File: config.mk
export PLATFORM = asap7
export DESIGN_NAME = match_seq_ctrl_flat
export DESIGN_NICKNAME = d
export VERILOG_FILES = /design/src/rtl/match_seq_ctrl_pkg.sv /design/src/rtl/match_seq_ctrl_if.sv /design/src/rtl/match_seq_wdog.sv /design/src/rtl/match_seq_ctrl.sv /design/src/flat_wrapper.sv
export SDC_FILE = /design/constraint.sdc
export NUM_CORES = 1
export LEC_CHECK = 0
export BUFFER_PORTS_ARGS = -buffer_cell BUFx3_ASAP7_75t_R
export CORE_UTILIZATION = 35
export CORNER = TC
export CTS_CLUSTER_DIAMETER = 5
export DETAILED_ROUTE_END_ITERATION = 10
export PLACE_DENSITY = 0.53
export SYNTH_ARGS = -nofsm -noshare
export SYNTH_HDL_FRONTEND = slang
export SYNTH_SLANG_ARGS = --single-unit
File: constraint.sdc
# times in ps, capacitances in fF
create_clock -name clk -period 421 [get_ports clk]
set_clock_uncertainty 10 [all_clocks]
set_input_delay 42.1 -clock clk [delete_from_list [all_inputs] [get_ports clk]]
set_output_delay 42.1 -clock clk [all_outputs]
set_load 5 [all_outputs]
File: src/rtl/match_seq_ctrl_pkg.sv
// Shared types and defaults for the match job sequencer: FSM states, error codes,
// default loop lengths.
package match_seq_ctrl_pkg;

    localparam int DEF_IMG_VEC_N = 4;
    localparam int DEF_LIB_VEC_N = 8;

    // A healthy row needs LIB_VEC_N ready cycles; twice that means the generator is stuck.
    function automatic int wdog_cyc(input int lib_n);
        return 2 * lib_n;
    endfunction

    localparam int DEF_WDOG_CYC = wdog_cyc(DEF_LIB_VEC_N);

    typedef enum logic [2:0] {
        S_IDLE = 3'd0,
        S_FIRE = 3'd1,
        S_RUN  = 3'd2,
        S_DONE = 3'd3,
        S_ERR  = 3'd4
    } state_t;

    typedef enum logic [1:0] {
        ERR_NONE    = 2'd0,
        ERR_TIMEOUT = 2'd1,
        ERR_ROWCNT  = 2'd2,
        ERR_ABORT   = 2'd3
    } err_t;

endpackage

File: src/rtl/match_seq_ctrl_if.sv
// Sequencer <-> address generator handshake bundle.
interface match_seq_ctrl_if;
    logic gen_fire;
    logic gen_ready;
    logic gen_clr;
    logic gen_linefeed;
    logic gen_finish;

    modport master (
        output gen_fire,
        output gen_ready,
        output gen_clr,
        input  gen_linefeed,
        input  gen_finish
    );

    modport slave (
        input  gen_fire,
        input  gen_ready,
        input  gen_clr,
        output gen_linefeed,
        output gen_finish
    );
endinterface

File: src/rtl/match_seq_wdog.sv
// Load/clear/enable watchdog counter; o_expire flags the enabled cycle whose
// increment reaches LIMIT, so the owner can react on that same edge.
module match_seq_wdog #(
    parameter  int LIMIT = 16,
    localparam int CW    = $clog2(LIMIT + 1)
) (
    input  logic          clk,
    input  logic          rst_n,
    input  logic          i_clr,
    input  logic          i_load,
    input  logic [CW-1:0] i_load_val,
    input  logic          i_en,
    output logic          o_expire
);

    logic [CW-1:0] r_cnt;

    assign o_expire = i_en && (r_cnt >= CW'(LIMIT - 1));

    always_ff @(posedge clk or negedge rst_n) begin
        if (!rst_n) begin
            r_cnt <= '0;
        end else if (i_clr) begin
            r_cnt <= '0;
        end else if (i_load) begin
            r_cnt <= i_load_val;
        end else if (i_en && (r_cnt != CW'(LIMIT))) begin
            r_cnt <= r_cnt + 1'b1;
        end
    end

endmodule

File: src/rtl/match_seq_ctrl.sv
// Job-level sequencer: start -> fire pulse -> ready-gated run with row counting and
// stall watchdog -> done/irq or error. Optional MATCH_SEQ_CTRL_PERF_EN adds cycle counters.
module match_seq_ctrl
    import match_seq_ctrl_pkg::*;
#(
    parameter  int IMG_VEC_N = DEF_IMG_VEC_N,
    parameter  int LIB_VEC_N = DEF_LIB_VEC_N,
    parameter  int WDOG_CYC  = wdog_cyc(LIB_VEC_N),
    localparam int LCW       = $clog2(IMG_VEC_N + 1),
    localparam int LSW       = LCW + 1,
    localparam int WCW       = $clog2(WDOG_CYC + 1)
) (
    input  logic                  clk,
    input  logic                  rst_n,
    input  logic                  i_start,
    input  logic                  i_abort,
    input  logic                  i_irq_clr,
    input  logic                  i_dn_ready,
    match_seq_ctrl_if.master      gen_if,
    output logic                  o_busy,
    output logic                  o_done,
    output logic                  o_irq,
    output logic [1:0]            o_err,
    output logic [LCW-1:0]        o_line_cnt
`ifdef MATCH_SEQ_CTRL_PERF_EN
    ,
    output logic [31:0]           o_run_cycles,
    output logic [31:0]           o_stall_cycles
`endif
);

    state_t         r_state;
    state_t         w_state_next;
    err_t           r_err;
    err_t           w_err_next;
    logic           w_irq_next;
    logic           w_start_acc;
    logic           w_in_run;
    logic           w_wdog_en;
    logic           w_wdog_clr;
    logic           w_wdog_expire;
    logic [LSW-1:0] w_line_sum;
    logic [LCW-1:0] r_line_cnt;
    logic           r_gen_fire;
    logic           r_gen_clr;
    logic           r_busy;
    logic           r_done;
    logic           r_irq;

    assign w_in_run   = (r_state == S_RUN);
    assign w_line_sum = {1'b0, r_line_cnt} + LSW'(gen_if.gen_linefeed);
    assign w_wdog_en  = w_in_run && i_dn_ready && !gen_if.gen_linefeed;
    assign w_wdog_clr = w_start_acc || (w_in_run && gen_if.gen_linefeed);

    match_seq_wdog #(
        .LIMIT (WDOG_CYC)
    ) u_wdog (
        .clk        (clk),
        .rst_n      (rst_n),
        .i_clr      (w_wdog_clr),
        .i_load     (1'b0),
        .i_load_val ({WCW{1'b0}}),
        .i_en       (w_wdog_en),
        .o_expire   (w_wdog_expire)
    );

    // Event priority inside RUN: finish, then abort, then watchdog expiry.
    always_comb begin
        w_state_next = r_state;
        w_err_next   = i_irq_clr ? ERR_NONE : r_err;
        w_start_acc  = 1'b0;
        case (r_state)
            S_IDLE: begin
                if (i_start) begin
                    w_state_next = S_FIRE;
                    w_start_acc  = 1'b1;
                    w_err_next   = ERR_NONE;
                end
            end
            S_FIRE: begin
                if (i_abort) begin
                    w_state_next = S_ERR;
                    w_err_next   = ERR_ABORT;
                end else begin
                    w_state_next = S_RUN;
                end
            end
            S_RUN: begin
                if (gen_if.gen_finish) begin
                    if (w_line_sum == LSW'(IMG_VEC_N)) begin
                        w_state_next = S_DONE;
                    end else begin
                        w_state_next = S_ERR;
                        w_err_next   = ERR_ROWCNT;
                    end
                end else if (i_abort) begin
                    w_state_next = S_ERR;
                    w_err_next   = ERR_ABORT;
                end else if (w_wdog_expire) begin
                    w_state_next = S_ERR;
                    w_err_next   = ERR_TIMEOUT;
                end
            end
            S_DONE:  w_state_next = S_IDLE;
            S_ERR:   w_state_next = S_IDLE;
            default: w_state_next = S_IDLE;
        endcase
        // Completion or error sets irq on the edge it is reported; set beats irq_clr.
        if ((w_state_next == S_DONE) || (w_state_next == S_ERR)) begin
            w_irq_next = 1'b1;
        end else begin
            w_irq_next = i_irq_clr ? 1'b0 : r_irq;
        end
    end

    always_ff @(posedge clk or negedge rst_n) begin
        if (!rst_n) begin
            r_state    <= S_IDLE;
            r_err      <= ERR_NONE;
            r_irq      <= 1'b0;
            r_gen_fire <= 1'b0;
            r_gen_clr  <= 1'b0;
            r_busy     <= 1'b0;
            r_done     <= 1'b0;
            r_line_cnt <= '0;
        end else begin
            r_state    <= w_state_next;
            r_err      <= w_err_next;
            r_irq      <= w_irq_next;
            r_gen_fire <= (w_state_next == S_FIRE);
            r_gen_clr  <= (w_state_next == S_ERR);
            r_busy     <= (w_state_next == S_FIRE) || (w_state_next == S_RUN);
            r_done     <= (w_state_next == S_DONE);
            if (w_start_acc) begin
                r_line_cnt <= '0;
            end else if (w_in_run && gen_if.gen_linefeed && (r_line_cnt != LCW'(IMG_VEC_N))) begin
                r_line_cnt <= r_line_cnt + 1'b1;
            end
        end
    end

`ifdef MATCH_SEQ_CTRL_PERF_EN
    logic [31:0] r_run_cycles;
    logic [31:0] r_stall_cycles;

    always_ff @(posedge clk or negedge rst_n) begin
        if (!rst_n) begin
            r_run_cycles   <= '0;
            r_stall_cycles <= '0;
        end else if (w_start_acc) begin
            r_run_cycles   <= '0;
            r_stall_cycles <= '0;
        end else begin
            if (((r_state == S_FIRE) || w_in_run) && (r_run_cycles != '1)) begin
                r_run_cycles <= r_run_cycles + 32'd1;
            end
            if (w_in_run && !i_dn_ready && (r_stall_cycles != '1)) begin
                r_stall_cycles <= r_stall_cycles + 32'd1;
            end
        end
    end

    assign o_run_cycles   = r_run_cycles;
    assign o_stall_cycles = r_stall_cycles;
`endif

    // gen_ready is the only combinational output: downstream ready passes straight through in RUN.
    assign gen_if.gen_ready = w_in_run && i_dn_ready;
    assign gen_if.gen_fire  = r_gen_fire;
    assign gen_if.gen_clr   = r_gen_clr;
    assign o_busy           = r_busy;
    assign o_done           = r_done;
    assign o_irq            = r_irq;
    assign o_err            = r_err;
    assign o_line_cnt       = r_line_cnt;

endmodule

File: src/flat_wrapper.sv
// flat-port wrapper written by rule: the top's interface ports become plain ports
module match_seq_ctrl_flat import match_seq_ctrl_pkg::*;
#(
    parameter  int IMG_VEC_N = DEF_IMG_VEC_N,
    parameter  int LIB_VEC_N = DEF_LIB_VEC_N,
    parameter  int WDOG_CYC  = wdog_cyc(LIB_VEC_N),
    localparam int LCW       = $clog2(IMG_VEC_N + 1),
    localparam int LSW       = LCW + 1,
    localparam int WCW       = $clog2(WDOG_CYC + 1)
)
  (clk, rst_n, i_start, i_abort, i_irq_clr, i_dn_ready, o_busy, o_done, o_irq, o_err, o_line_cnt, gen_if_gen_fire, gen_if_gen_ready, gen_if_gen_clr, gen_if_gen_linefeed, gen_if_gen_finish);
  match_seq_ctrl_if gen_if_i ();
  input  logic clk;
  input  logic rst_n;
  input  logic i_start;
  input  logic i_abort;
  input  logic i_irq_clr;
  input  logic i_dn_ready;
  output logic o_busy;
  output logic o_done;
  output logic o_irq;
  output logic [1:0] o_err;
  output logic [LCW-1:0] o_line_cnt;
  output wire logic [$bits(gen_if_i.gen_fire)-1:0] gen_if_gen_fire;
  output wire logic [$bits(gen_if_i.gen_ready)-1:0] gen_if_gen_ready;
  output wire logic [$bits(gen_if_i.gen_clr)-1:0] gen_if_gen_clr;
  input wire logic [$bits(gen_if_i.gen_linefeed)-1:0] gen_if_gen_linefeed;
  input wire logic [$bits(gen_if_i.gen_finish)-1:0] gen_if_gen_finish;
  assign gen_if_gen_fire = gen_if_i.gen_fire;
  assign gen_if_gen_ready = gen_if_i.gen_ready;
  assign gen_if_gen_clr = gen_if_i.gen_clr;
  assign gen_if_i.gen_linefeed = gen_if_gen_linefeed;
  assign gen_if_i.gen_finish = gen_if_gen_finish;
  match_seq_ctrl #(.IMG_VEC_N(IMG_VEC_N), .LIB_VEC_N(LIB_VEC_N), .WDOG_CYC(WDOG_CYC)) u_core (.clk(clk), .rst_n(rst_n), .i_start(i_start), .i_abort(i_abort), .i_irq_clr(i_irq_clr), .i_dn_ready(i_dn_ready), .gen_if(gen_if_i), .o_busy(o_busy), .o_done(o_done), .o_irq(o_irq), .o_err(o_err), .o_line_cnt(o_line_cnt));
endmodule
# Word level (Yosys, flattened, before mapping)
# Cells that the tools add are included.
[word_totals]
regBits = 18
latch_bits = 0
mem_bits_rw = 0
mem_bits_ro = 0
memories = 0
[op_classes]
add_sub_neg = 3
n_mul = 0
n_div = 0
n_lt_le_gt_ge = 1
eq_ne = 9
n_shift = 0
muxes = 23
bitwise_logic = 0
n_reduce_logical = 14
[op_table]
columns = ["cell", "n"]
rows = [
  ["2-to-1 mux 3 bit", 8],
  ["2-to-1 mux 2 bit", 7],
  ["2-to-1 mux 5 bit", 2],
  ["== test 3 x 2 -> 1 bit, second input constant", 3],
  ["one-hot mux 3 bit (3 select lines)", 1],
  ["== test 3 x 1 -> 1 bit, second input constant", 2],
  ["logical AND 1 bit", 6],
  ["one-hot mux 2 bit (3 select lines)", 1],
  ["nonzero test 2 bit", 3],
  ["adder 5 x 1 -> 5 bit, second input constant", 1],
  [">= comparator 5 x 4 -> 1 bit, second input constant", 1],
  ["inequality test 5 bit, second input constant", 1],
  ["adder 3 x 1 -> 4 bit", 1],
  ["== test 4 x 3 -> 1 bit, second input constant", 1],
  ["2-to-1 mux 1 bit", 4],
  ["adder 3 x 1 -> 3 bit, second input constant", 1],
  ["== test 3 bit, second input constant", 1],
  ["zero test 3 bit", 1],
  ["logical OR 1 bit", 3],
  ["inequality test 3 bit, second input constant", 1],
  ["zero test 1 bit", 1],
]

# Logic depth before layout (Yosys ltp)
# Gate-level depths: netlist (run 1).
[logic_depth]
depth_word = 11
depth_mapped = 6
ltp_nobuf = 5

# Cells and area by module
# A second synthesis (run 1) with hierarchy kept.
[unflattened]
cells_unflattened = 117
hier_area_um2 = 15.396
[modules_own_cells]
columns = ["module", "n_inst", "cells_per_inst", "area_per_inst_um2", "seq_area_each_um2"]
rows = [
  ["match_seq_ctrl", 1, 79, 10.352, 4.549],
  ["match_seq_wdog", 1, 38, 5.045, 1.895],
]

# Worst setup path after synthesis (run 1)
# Ideal clock, no wire load.
[synth_timing]
path_kind = "reg-to-reg"
startpoint = "register u_core.gen_if.gen_clr (netlist name)"
endpoint = "register u_core.u_wdog.r_cnt[3]"
setup_time_ps = 24.2
arrival_ps = 224.0
t_required_ps = 386.8
slack_ps = 162.8
stages_incl_launch_ff = 7
cell_sequence = "DFFASRHQNx1 -> NAND2x2 -> OR4x1 -> BUFx6f -> OR3x1 -> OR2x2 -> AOI21x1"
[synth_lines]
columns = ["item", "line", "text"]
rows = [
  ["end signal: assignment", "match_seq_wdog.sv:26", "r_cnt <= i_load_val;"],
  ["end signal: assignment", "match_seq_wdog.sv:28", "r_cnt <= r_cnt + 1'b1;"],
  ["end: declaration", "match_seq_wdog.sv:16", "logic [CW-1:0] r_cnt;"],
]

==> results.py, run 1 <==
metrics = {
    "detailed_routing": {
        "drtIter0Drc": 19,
        "vias": 1004,
        "route.m4.wl_um": 15,
        "ant_nets": 0,
        "wl_per_cell_um": 1.36,
        "wl_m3_um": 118,
        "avgViaCountPerCell": 5.34,
        "m2_length_um": 110,
        "routed_wl_um": 256,
        "route.detailed.drc": 0,
        "firstDrtPassIters": 2,
    },
    "logic_synthesis": {
        "synth.avg_cell_area_um2": 0.134,
        "yosys.area.top_type": "DFFASRHQNx1",
        "synthFlopType": "DFFASRHQNx1",
        "seq_area_frac_synth_pct": 45.7,
        "synth_cell_type_count": 27,
        "ys_seq_elements": 17,
        "syn_area_um2": 14.1,
        "synth.area.top_cells": "DFFASRHQNx1 46%, INVx1 6.2%, AO21x1 5.6%",
        "async_flop_share_pct": 100,
        "synth_top_cell_area_share_pct": 45.7,
        "yosysWarnings": 1,
        "synth_cells": 105,
    },
    "timing": {
        "holdWs_ps": 11.4,
        "tns_ps": 0,
        "slew_violations": 0,
        "post-route-period-util_pct": 74.4,
        "rsz0062_at_grt": "false",
        "tightest_slew_ps": 101,
        "setup_ws_ps": 108,
        "maxSlewHeadroom_pct": 68.5,
        "max_freq_ghz": 3.19,
        "timing.final.hold_violations": 0,
        "min_period_ps": 313,
        "setup_violations": 0,
    },
    "status": {
        "status": "finished clean",
    },
    "global_route": {
        "grt_usage_pct": 4.98,
        "first_global_vias": 953,
        "grt_pass1_wl_um": 431,
        "gr-total-overflow": 0,
        "grt_max_degree": 18,
    },
    "worst_setup_path": {
        "r2r_end": "u_core.u_wdog.r_cnt[2]",
        "r2r_slack_ps": 140,
        "cp-endpoint": "gen_if_gen_ready",
        "start_kind": "flop",
        "required_ps": 369,
        "cp.depth": 4,
        "criticalPathCategory": "reg -> out",
        "slowest_delay_ps": 85,
        "arrival_ps": 261,
        "cp-end-kind": "output pin",
        "cp_num_buf_inv": 1,
        "cpLargestDelayFamily": "simple AND/OR/NAND/NOR gates",
        "cp-startpoint": "u_core.gen_if.gen_clr",
        "cp_slowest_cell": "DFFASRHQNx1",
        "cp_cell_sequence": "NAND2x2, NOR2x1, AND2x2, BUFx3",
        "r2r-start": "u_core.gen_if.gen_clr",
        "ff2ff_path_depth": 5,
        "crit_fanout": 15,
    },
    "power_and_ir_drop": {
        "ir_drop_mv": 2.44,
        "power.leakage_nw": 12.9,
        "power_density_nw_per_um2": 10000,
        "total_power_mw": 0.179,
    },
    "placed_design": {
        "place_congestion": 0.478,
        "postPlaceCellArea_um2": 17.4,
        "dp_hpwl_um": 196,
        "post-place-ws_ps": 145,
        "port_buffers": 18,
        "dp.cells": 182,
    },
    "layout": {
        "n_antenna_cell": 0,
        "final_util_pct": 45.5,
        "fill_cells": 228,
        "final_nets": 151,
        "syn_to_final_growth_pct": 26.6,
        "finalNonFillerCells": 188,
        "design_area_um2": 17.9,
        "drive_above_1_share_pct": 29.6,
    },
    "job": {
        "cap_violations": 0,
    },
    "clocking": {
        "clockBufferDepth": 2,
        "ctsRootBufferMaster": "BUFx2",
        "clk_latency_ps": 45,
        "path_clk_slew_ps": 31,
        "cts_sinks": 17,
        "cts-htree-levels": 1,
        "cts_tree": "done",
        "cts_buffers": 3,
    },
    "die": {
        "dieArea_um2": 69.7,
        "num_rows": 23,
        "core_um2": 39.2,
        "initial_utilization_pct": 36.0,
        "ios": 19,
        "die_h_um": 8.35,
        "die_w_um": 8.35,
    },
    "min_path": {
        "hp-class": "in -> reg",
    },
}
[cells by family after synthesis]
group	after synthesis	share of synthesized area (%)
flip-flops	17	45.7
XOR/XNOR	3	3.51
other	1	0.310
buffers and inverters	23	8.37
AO/OA/AOI/OAI	25	18.6
AND/OR/NAND/NOR	36	23.6
[synthesized netlist by cell type (2+ instances only)]
master,number
INVx1,20
DFFASRHQNx1,17
AO21x1,9
NOR2x1,8
AND3x1,7
AND2x2,5
OR3x1,5
AOI21x1,4
OA21x2,4
NAND2x1,3
AND4x1,2
AO22x1,2
AO32x1,2
OA211x2,2
OAI21x1,2
XNOR2x2,2
[layout by cell type, fill, tap and decap left out]
master / count
TIEHIx1: 17
OR2x2: 1
AND4x1: 2
INVx1: 20
OR3x1: 5
NAND2x2: 1
OAI21x1: 2
BUFx3: 18
AO22x1: 2
AOI21x1: 4
AO32x1: 2
AND3x1: 7
AO21x1: 9
NAND2x1: 3
NOR2x1: 8
OA21x2: 4
DFFASRHQNx1: 17
OR2x4: 1
OA211x2: 2
BUFx2: 6
AND3x2: 1
OR4x2: 1
XNOR2x2: 2
AND2x2: 5
OR4x1: 1
XNOR2x1: 1
[worst min-delay path by stage]
stage	start	endpoint	slack, ps	depth (start not counted)
2_1_floorplan	rst_n	u_core.gen_if.gen_clr	11	0
3_3_place_gp	rst_n	u_core.o_done	37	1
3_5_place_dp	rst_n	u_core.o_done	37	1
4_1_cts	i_abort	u_core.gen_if.gen_clr	10	2
5_1_grt	i_abort	u_core.gen_if.gen_clr	11	2
6_report	i_abort	u_core.gen_if.gen_clr	11	2
[repair_timing]
| item | CTS | global route |
|---|---|---|
| resized for setup | 0 | 0 |
| setup buffers | 0 | 0 |
| endpoints found under the hold margin | 17 | 0 |
| hold buffers | 2 | 0 |
[metal layers]
| layer | track usage [%] | up-vias | share of wire [%] |
|---|---|---|---|
| M1 | - | 400 | - |
| M2 | 11.6 | 555 | 43 |
| M3 | 9.19 | 38 | 46 |
| M4 | 1.63 | 11 | 5.9 |
| M5 | 2.10 | 0 | 4.3 |
| M6 | 0 | 0 | 0 |
| M7 | 0 | - | 0 |
[power by group]
group	switching, mW	internal [mW]
Combinational	0.0497	0.0395
Clock	0.0150	0.00970
Sequential	0.0117	0.0531
Total	0.0764	0.102
[registers in the layout, summed over array words and instances, names as in the netlist]
name,cells
u_core.o_done,1
u_core.gen_if.gen_fire,1
u_core.r_state,2
u_core.o_line_cnt,3
u_core.o_irq,1
u_core.o_err,2
u_core.u_wdog.r_cnt,5
u_core.gen_if.gen_clr,1
u_core.o_busy,1
[area by class of cell]
cell class,instances,area (um2),share of cell area (%)
clock buffers,4,0.292,1.63
inverters,20,0.875,4.90
multi-input cells,64,6.44,36.1
flip-flops and latches,17,6.44,36.1
well taps,46,1.34,7.51
tie cells,17,0.744,4.16
repair buffers,20,1.72,9.63
Power figures use the tool's default switching activity.
==> inputs of run 2 (changes only) <==
==> constraint.sdc (replaced) <==
# times in ps, capacitances in fF
create_clock -name clk -period 295 [get_ports clk]
set_clock_uncertainty 10 [all_clocks]
set_input_delay 29.5 -clock clk [delete_from_list [all_inputs] [get_ports clk]]
set_output_delay 29.5 -clock clk [all_outputs]
set_load 5 [all_outputs]
==> results.py, run 2 (synthesis results as in run 1) <==
metrics = {
    "detailed_routing": {
        "top_layer_used": "M5",
        "drtIter0Drc": 8,
        "firstDrtPassIters": 2,
        "route.m4.wl_um": 25,
        "routed_wl_um": 258,
        "wl_m3_um": 123,
        "route.detailed.drc": 0,
        "m2_length_um": 102,
        "avgViaCountPerCell": 5.30,
        "wl_per_cell_um": 1.35,
        "ant_nets": 0,
        "vias": 1012,
    },
    "die": {
        "initial_utilization_pct": 36.0,
        "ios": 19,
        "die_h_um": 8.35,
        "num_rows": 23,
        "die_w_um": 8.35,
        "core_um2": 39.2,
        "dieArea_um2": 69.7,
    },
    "timing": {
        "timing.final.hold_violations": 0,
        "rsz0062_at_grt": "false",
        "setup_violations": 0,
        "tns_ps": 0,
        "tightest_slew_ps": 74.7,
        "maxSlewHeadroom_pct": 76.7,
        "max_freq_ghz": 3.59,
        "post-route-period-util_pct": 94.5,
        "min_period_ps": 279,
        "slew_violations": 0,
    },
    "layout": {
        "final_nets": 154,
        "design_area_um2": 18.2,
        "final_common_cell": "INVx1",
        "drive_above_1_share_pct": 31.7,
        "largest_reg_flops": 5,
        "n_antenna_cell": 0,
        "fill_cells": 214,
        "regMostFlops": "u_core.u_wdog.r_cnt",
        "final_util_pct": 46.3,
        "syn_to_final_growth_pct": 28.6,
        "final_cell_mix": "20 x INVx1, 19 x BUFx3, 17 x DFFASRHQNx1, 17 x TIEHIx1, 9 x AO21x1",
    },
    "worst_setup_path": {
        "cp_num_buf_inv": 1,
        "slowest_delay_ps": 85,
        "crit_fanout": 15,
        "required_ps": 256,
        "cp_cell_sequence": "NAND2x2, NOR2x2, AND2x2, BUFx3",
        "cp.depth": 4,
        "cpLargestDelayFamily": "simple AND/OR/NAND/NOR gates",
        "arrival_ps": 239,
        "start_kind": "flop",
        "cp_slowest_cell": "DFFASRHQNx1",
        "ff2ff_path_depth": 5,
        "criticalPathCategory": "reg -> out",
        "cp-end-kind": "output pin",
    },
    "placed_design": {
        "postPlaceCellArea_um2": 17.5,
        "port_buffers": 18,
        "dp_hpwl_um": 202,
        "place_congestion": 0.481,
    },
    "power_and_ir_drop": {
        "p_int_mw": 0.147,
        "ir_drop_mv": 4.02,
        "p_comb_share_pct": 50.4,
        "seqPwrFrac_pct": 36.0,
        "power.leakage_nw": 13.3,
        "p_sw_share_pct": 43.0,
        "clockPowerShare_pct": 13.5,
        "power.switching_mw": 0.111,
        "power_density_nw_per_um2": 14200,
    },
    "min_path": {
        "hp-class": "in -> reg",
        "holdPathStages": 3,
    },
    "clocking": {
        "cts_tree": "done",
        "cts_sinks": 17,
        "cts_buffers": 3,
        "path_clk_slew_ps": 30,
        "clockBufferDepth": 2,
        "cts-htree-levels": 1,
        "clk_latency_ps": 44,
        "cts_setup_buffers": 0,
        "ctsRootBufferMaster": "BUFx2",
    },
    "global_route": {
        "grt_usage_pct": 4.94,
        "gr-total-overflow": 0,
        "first_global_vias": 963,
        "grt_pass1_wl_um": 426,
        "grt_max_degree": 18,
    },
    "status": {
        "status": "finished clean",
    },
    "job": {
        "cap_violations": 0,
    },
}
==> run 2: cell count changes in the layout (fill, tap and decap cells not counted) <==
cell / delta
BUFx2: +2
BUFx3: +1
NOR2x1: -1
NOR2x2: +1
==> run 2: final timing paths <==
| kind | startpoint | endpoint | slack (ps) |
|---|---|---|---|
| min | gen_if_gen_finish | u_core.o_err[0] | 5 |
| min in group asynchronous | rst_n | u_core.o_done | 6 |
| max reg2reg | u_core.gen_if.gen_clr | u_core.u_wdog.r_cnt[2] | 28 |
| max in group asynchronous | rst_n | u_core.o_line_cnt[0] | 245 |
| min reg2reg | u_core.u_wdog.r_cnt[3] | u_core.u_wdog.r_cnt[3] | 53 |
| max | u_core.gen_if.gen_clr | gen_if_gen_ready | 16 |
==> run 2: layer usage <==
metal,vias up,track usage (%)
M7,-,0
M6,0,0
M5,0,1.65
M4,8,1.94
M3,49,9.24
M2,549,11.5
M1,406,-
==> run 2: final cells by class <==
type                       instances  area [um2]  share of cell area [%]
multi-input combinational         64        6.50                    35.8
sequential                        17        6.44                    35.5
timing repair buffer              23        1.95                    10.8
tap                               46        1.34                    7.39
inverter                          20       0.875                    4.82
tie                               17       0.744                    4.10
clock buffer                       4       0.292                    1.61
==> run 2: repair_timing <==
item                                    4_1_cts  5_1_grt
endpoints found under the setup margin        1        0
hold endpoints to repair                     18        1
gates resized for setup                       1        0
hold buffers                                  3        1
==> run 2: tightest hold or removal path: stages <==
cell    delay (ps)
BUFx3           16
INVx1            8
AO32x1          22
==> run 2: power groups by stage <==
stage	Combinational, mW	Sequential, mW	Clock (mW)
after floorplan	0.100	0.0925	0
after global placement	0.128	0.0939	0
after detailed placement	0.129	0.0943	0
after CTS	0.131	0.0930	0.0358
after global routing	0.136	0.0944	0.0373
final	0.130	0.0930	0.0349
==> run 2: per-stage QoR <==
step | setup WS, ps | total power [mW] | hold slack [ps] | cells
2_1_floorplan | 36.8 | 0.193 | -1.66 | 121
3_3_place_gp | 35.3 | 0.222 | 24.0 | 183
3_5_place_dp | 30.1 | 0.223 | 24.0 | 183
4_1_cts | 15.0 | 0.260 | 0.108 | 190
5_1_grt | 7.54 | 0.268 | 3.53 | 191
6_report | 16.2 | 0.258 | 4.76 | 191
==> inputs of run 3 (changes only) <==
--- a/config.mk
+++ b/config.mk
@@ -6,6 +6,7 @@
 export NUM_CORES = 1
 export LEC_CHECK = 0
 export BUFFER_PORTS_ARGS = -buffer_cell BUFx3_ASAP7_75t_R
+export CORE_ASPECT_RATIO = 2
 export CORE_UTILIZATION = 35
 export CORNER = TC
 export CTS_CLUSTER_DIAMETER = 5
==> results.py, run 3 (synthesis results as in run 1) <==
metrics = {
    "worst_setup_path": {
        "r2r-start": "u_core.r_state[0]",
        "start_kind": "flop",
        "arrival_ps": 231,
        "cp_cell_sequence": "NAND2x2, NOR2x2, AND2x2, BUFx3",
        "cp_num_buf_inv": 1,
        "ff2ff_path_depth": 5,
        "slowest_delay_ps": 77,
        "crit_fanout": 15,
        "r2r_end": "u_core.u_wdog.r_cnt[2]",
        "cp_slowest_cell": "DFFASRHQNx1",
        "required_ps": 256,
        "r2r_slack_ps": 38,
        "cp-end-kind": "output pin",
        "criticalPathCategory": "reg -> out",
        "cpLargestDelayFamily": "simple AND/OR/NAND/NOR gates",
    },
    "power_and_ir_drop": {
        "seqPwrFrac_pct": 34.7,
        "power.leakage_nw": 13.6,
        "p_sw_share_pct": 42.5,
        "clockPowerShare_pct": 13.1,
        "power.switching_mw": 0.112,
        "power_density_nw_per_um2": 14000,
        "p_comb_share_pct": 52.2,
        "p_int_mw": 0.151,
        "ir_drop_mv": 4.42,
    },
    "placed_design": {
        "post-place-ws_ps": 40.9,
        "dp_hpwl_um": 216,
        "place_congestion": 0.493,
        "port_buffers": 18,
    },
    "die": {
        "die_h_um": 11.0,
        "initial_utilization_pct": 36.9,
        "core_um2": 38.3,
        "num_rows": 32,
        "die_w_um": 6.49,
        "dieArea_um2": 71.3,
        "ios": 19,
    },
    "job": {
        "cap_violations": 0,
    },
    "layout": {
        "final_util_pct": 49.3,
        "syn_to_final_growth_pct": 33.6,
        "final_common_cell": "BUFx3",
        "largest_reg_flops": 5,
        "drive_above_1_share_pct": 32.7,
        "n_antenna_cell": 0,
        "seqCellArea_um2": 6.44,
        "regMostFlops": "u_core.u_wdog.r_cnt",
        "final_cell_mix": "21 x BUFx3, 20 x INVx1, 17 x DFFASRHQNx1, 17 x TIEHIx1, 9 x AO21x1",
        "multi_input_area_um2": 6.50,
        "final_nets": 156,
        "fill_cells": 242,
    },
    "clocking": {
        "ctsRootBufferMaster": "BUFx2",
        "path_clk_slew_ps": 30,
        "cts_tree": "done",
        "cts_setup_buffers": 0,
        "cts_buffers": 3,
        "clk_latency_ps": 44,
        "cts-htree-levels": 1,
        "cts_sinks": 17,
        "clockBufferDepth": 2,
    },
    "timing": {
        "min_period_ps": 270,
        "post-route-period-util_pct": 91.7,
        "timing.final.hold_violations": 0,
        "setup_ws_ps": 24.5,
        "max_freq_ghz": 3.70,
        "maxSlewHeadroom_pct": 76.6,
        "tightest_slew_ps": 75.0,
        "setup_violations": 0,
        "rsz0062_at_grt": "false",
        "slew_violations": 0,
        "tns_ps": 0,
    },
    "min_path": {
        "whs_endpoint": "u_core.o_err[0]",
        "hp-class": "in -> reg",
        "holdPathStages": 3,
        "min_from": "gen_if_gen_finish",
    },
    "detailed_routing": {
        "drtIter0Drc": 17,
        "vias": 1026,
        "wl_per_cell_um": 1.26,
        "avgViaCountPerCell": 4.86,
        "route.detailed.drc": 0,
        "firstDrtPassIters": 2,
        "routed_wl_um": 265,
        "ant_nets": 0,
    },
    "global_route": {
        "grt_max_degree": 18,
        "grt_pass1_wl_um": 440,
        "first_global_vias": 979,
        "grt_usage_pct": 4.78,
        "gr-total-overflow": 0,
    },
    "status": {
        "status": "finished clean",
    },
}
run 3: cell types whose count changed in the layout (fill, tap and decap cells not counted), sizes merged:
| cell | previous run | this run |
|---|---|---|
| BUF | 27 | 29 |
run 3: power by group through the flow:
| stage | combinational [mW] | clock [mW] | sequential (mW) |
|---|---|---|---|
| global route | 0.143 | 0.0380 | 0.0930 |
| global placement | 0.135 | 0 | 0.0926 |
| finish | 0.137 | 0.0345 | 0.0913 |
| detailed placement | 0.135 | 0 | 0.0929 |
| CTS | 0.137 | 0.0359 | 0.0910 |
| floorplan | 0.100 | 0 | 0.0925 |
run 3: how the worst max path moves through the flow:
stage | from | endpoint | slack, ps | cells past startpoint
2_1_floorplan | u_core.gen_if.gen_clr | u_core.u_wdog.r_cnt[3] | 37 | 6
3_3_place_gp | u_core.gen_if.gen_clr | u_core.o_err[1] | 44 | 7
3_5_place_dp | u_core.r_state[0] | u_core.u_wdog.r_cnt[1] | 41 | 5
4_1_cts | u_core.r_state[0] | gen_if_gen_ready | 3 | 4
5_1_grt | u_core.r_state[0] | gen_if_gen_ready | 13 | 4
6_report | u_core.r_state[0] | gen_if_gen_ready | 25 | 4
run 3: cell type report:
class | instances | area share [%]
inverter | 20 | 4.64
tap | 64 | 9.90
sequential | 17 | 34.2
timing repair buffer | 25 | 11.3
multi-input combinational | 64 | 34.5
clock buffer | 4 | 1.55
tie | 17 | 3.94
run 3: routing by layer:
metal	routed length, um	part of all wire [%]	GRT usage, %
M7	0	0	0
M2	85	32	9.06
M4	16	6.0	1.06
M6	0	0	0
M5	12	4.5	2.00
M3	151	57	10.9
run 3: through the flow:
step | hold WS (ps) | instance area, um2 | std cells | total power [mW]
floorplan | -1.66 | 14.8 | 121 | 0.193
global placement | 24.2 | 18.2 | 203 | 0.228
detailed placement | 23.8 | 18.2 | 203 | 0.228
CTS | 1.69 | 18.8 | 211 | 0.264
global route | 0.419 | 18.9 | 211 | 0.274
finish | 3.33 | 18.9 | 211 | 0.263
run 3: worst reg2reg max path, delay by kind of cell (launching register included):
family | cells | stage delay [ps]
DFF | 1 | 75
and+or+nand+nor | 5 | 156
run 3: repair_timing:
| item | in CTS | in global routing |
|---|---|---|
| gates resized for setup | 0 | 1 |
| hold buffers | 4 | 0 |
| endpoints found under the setup margin | 0 | 1 |
| endpoints found under the hold margin | 19 | 0 |
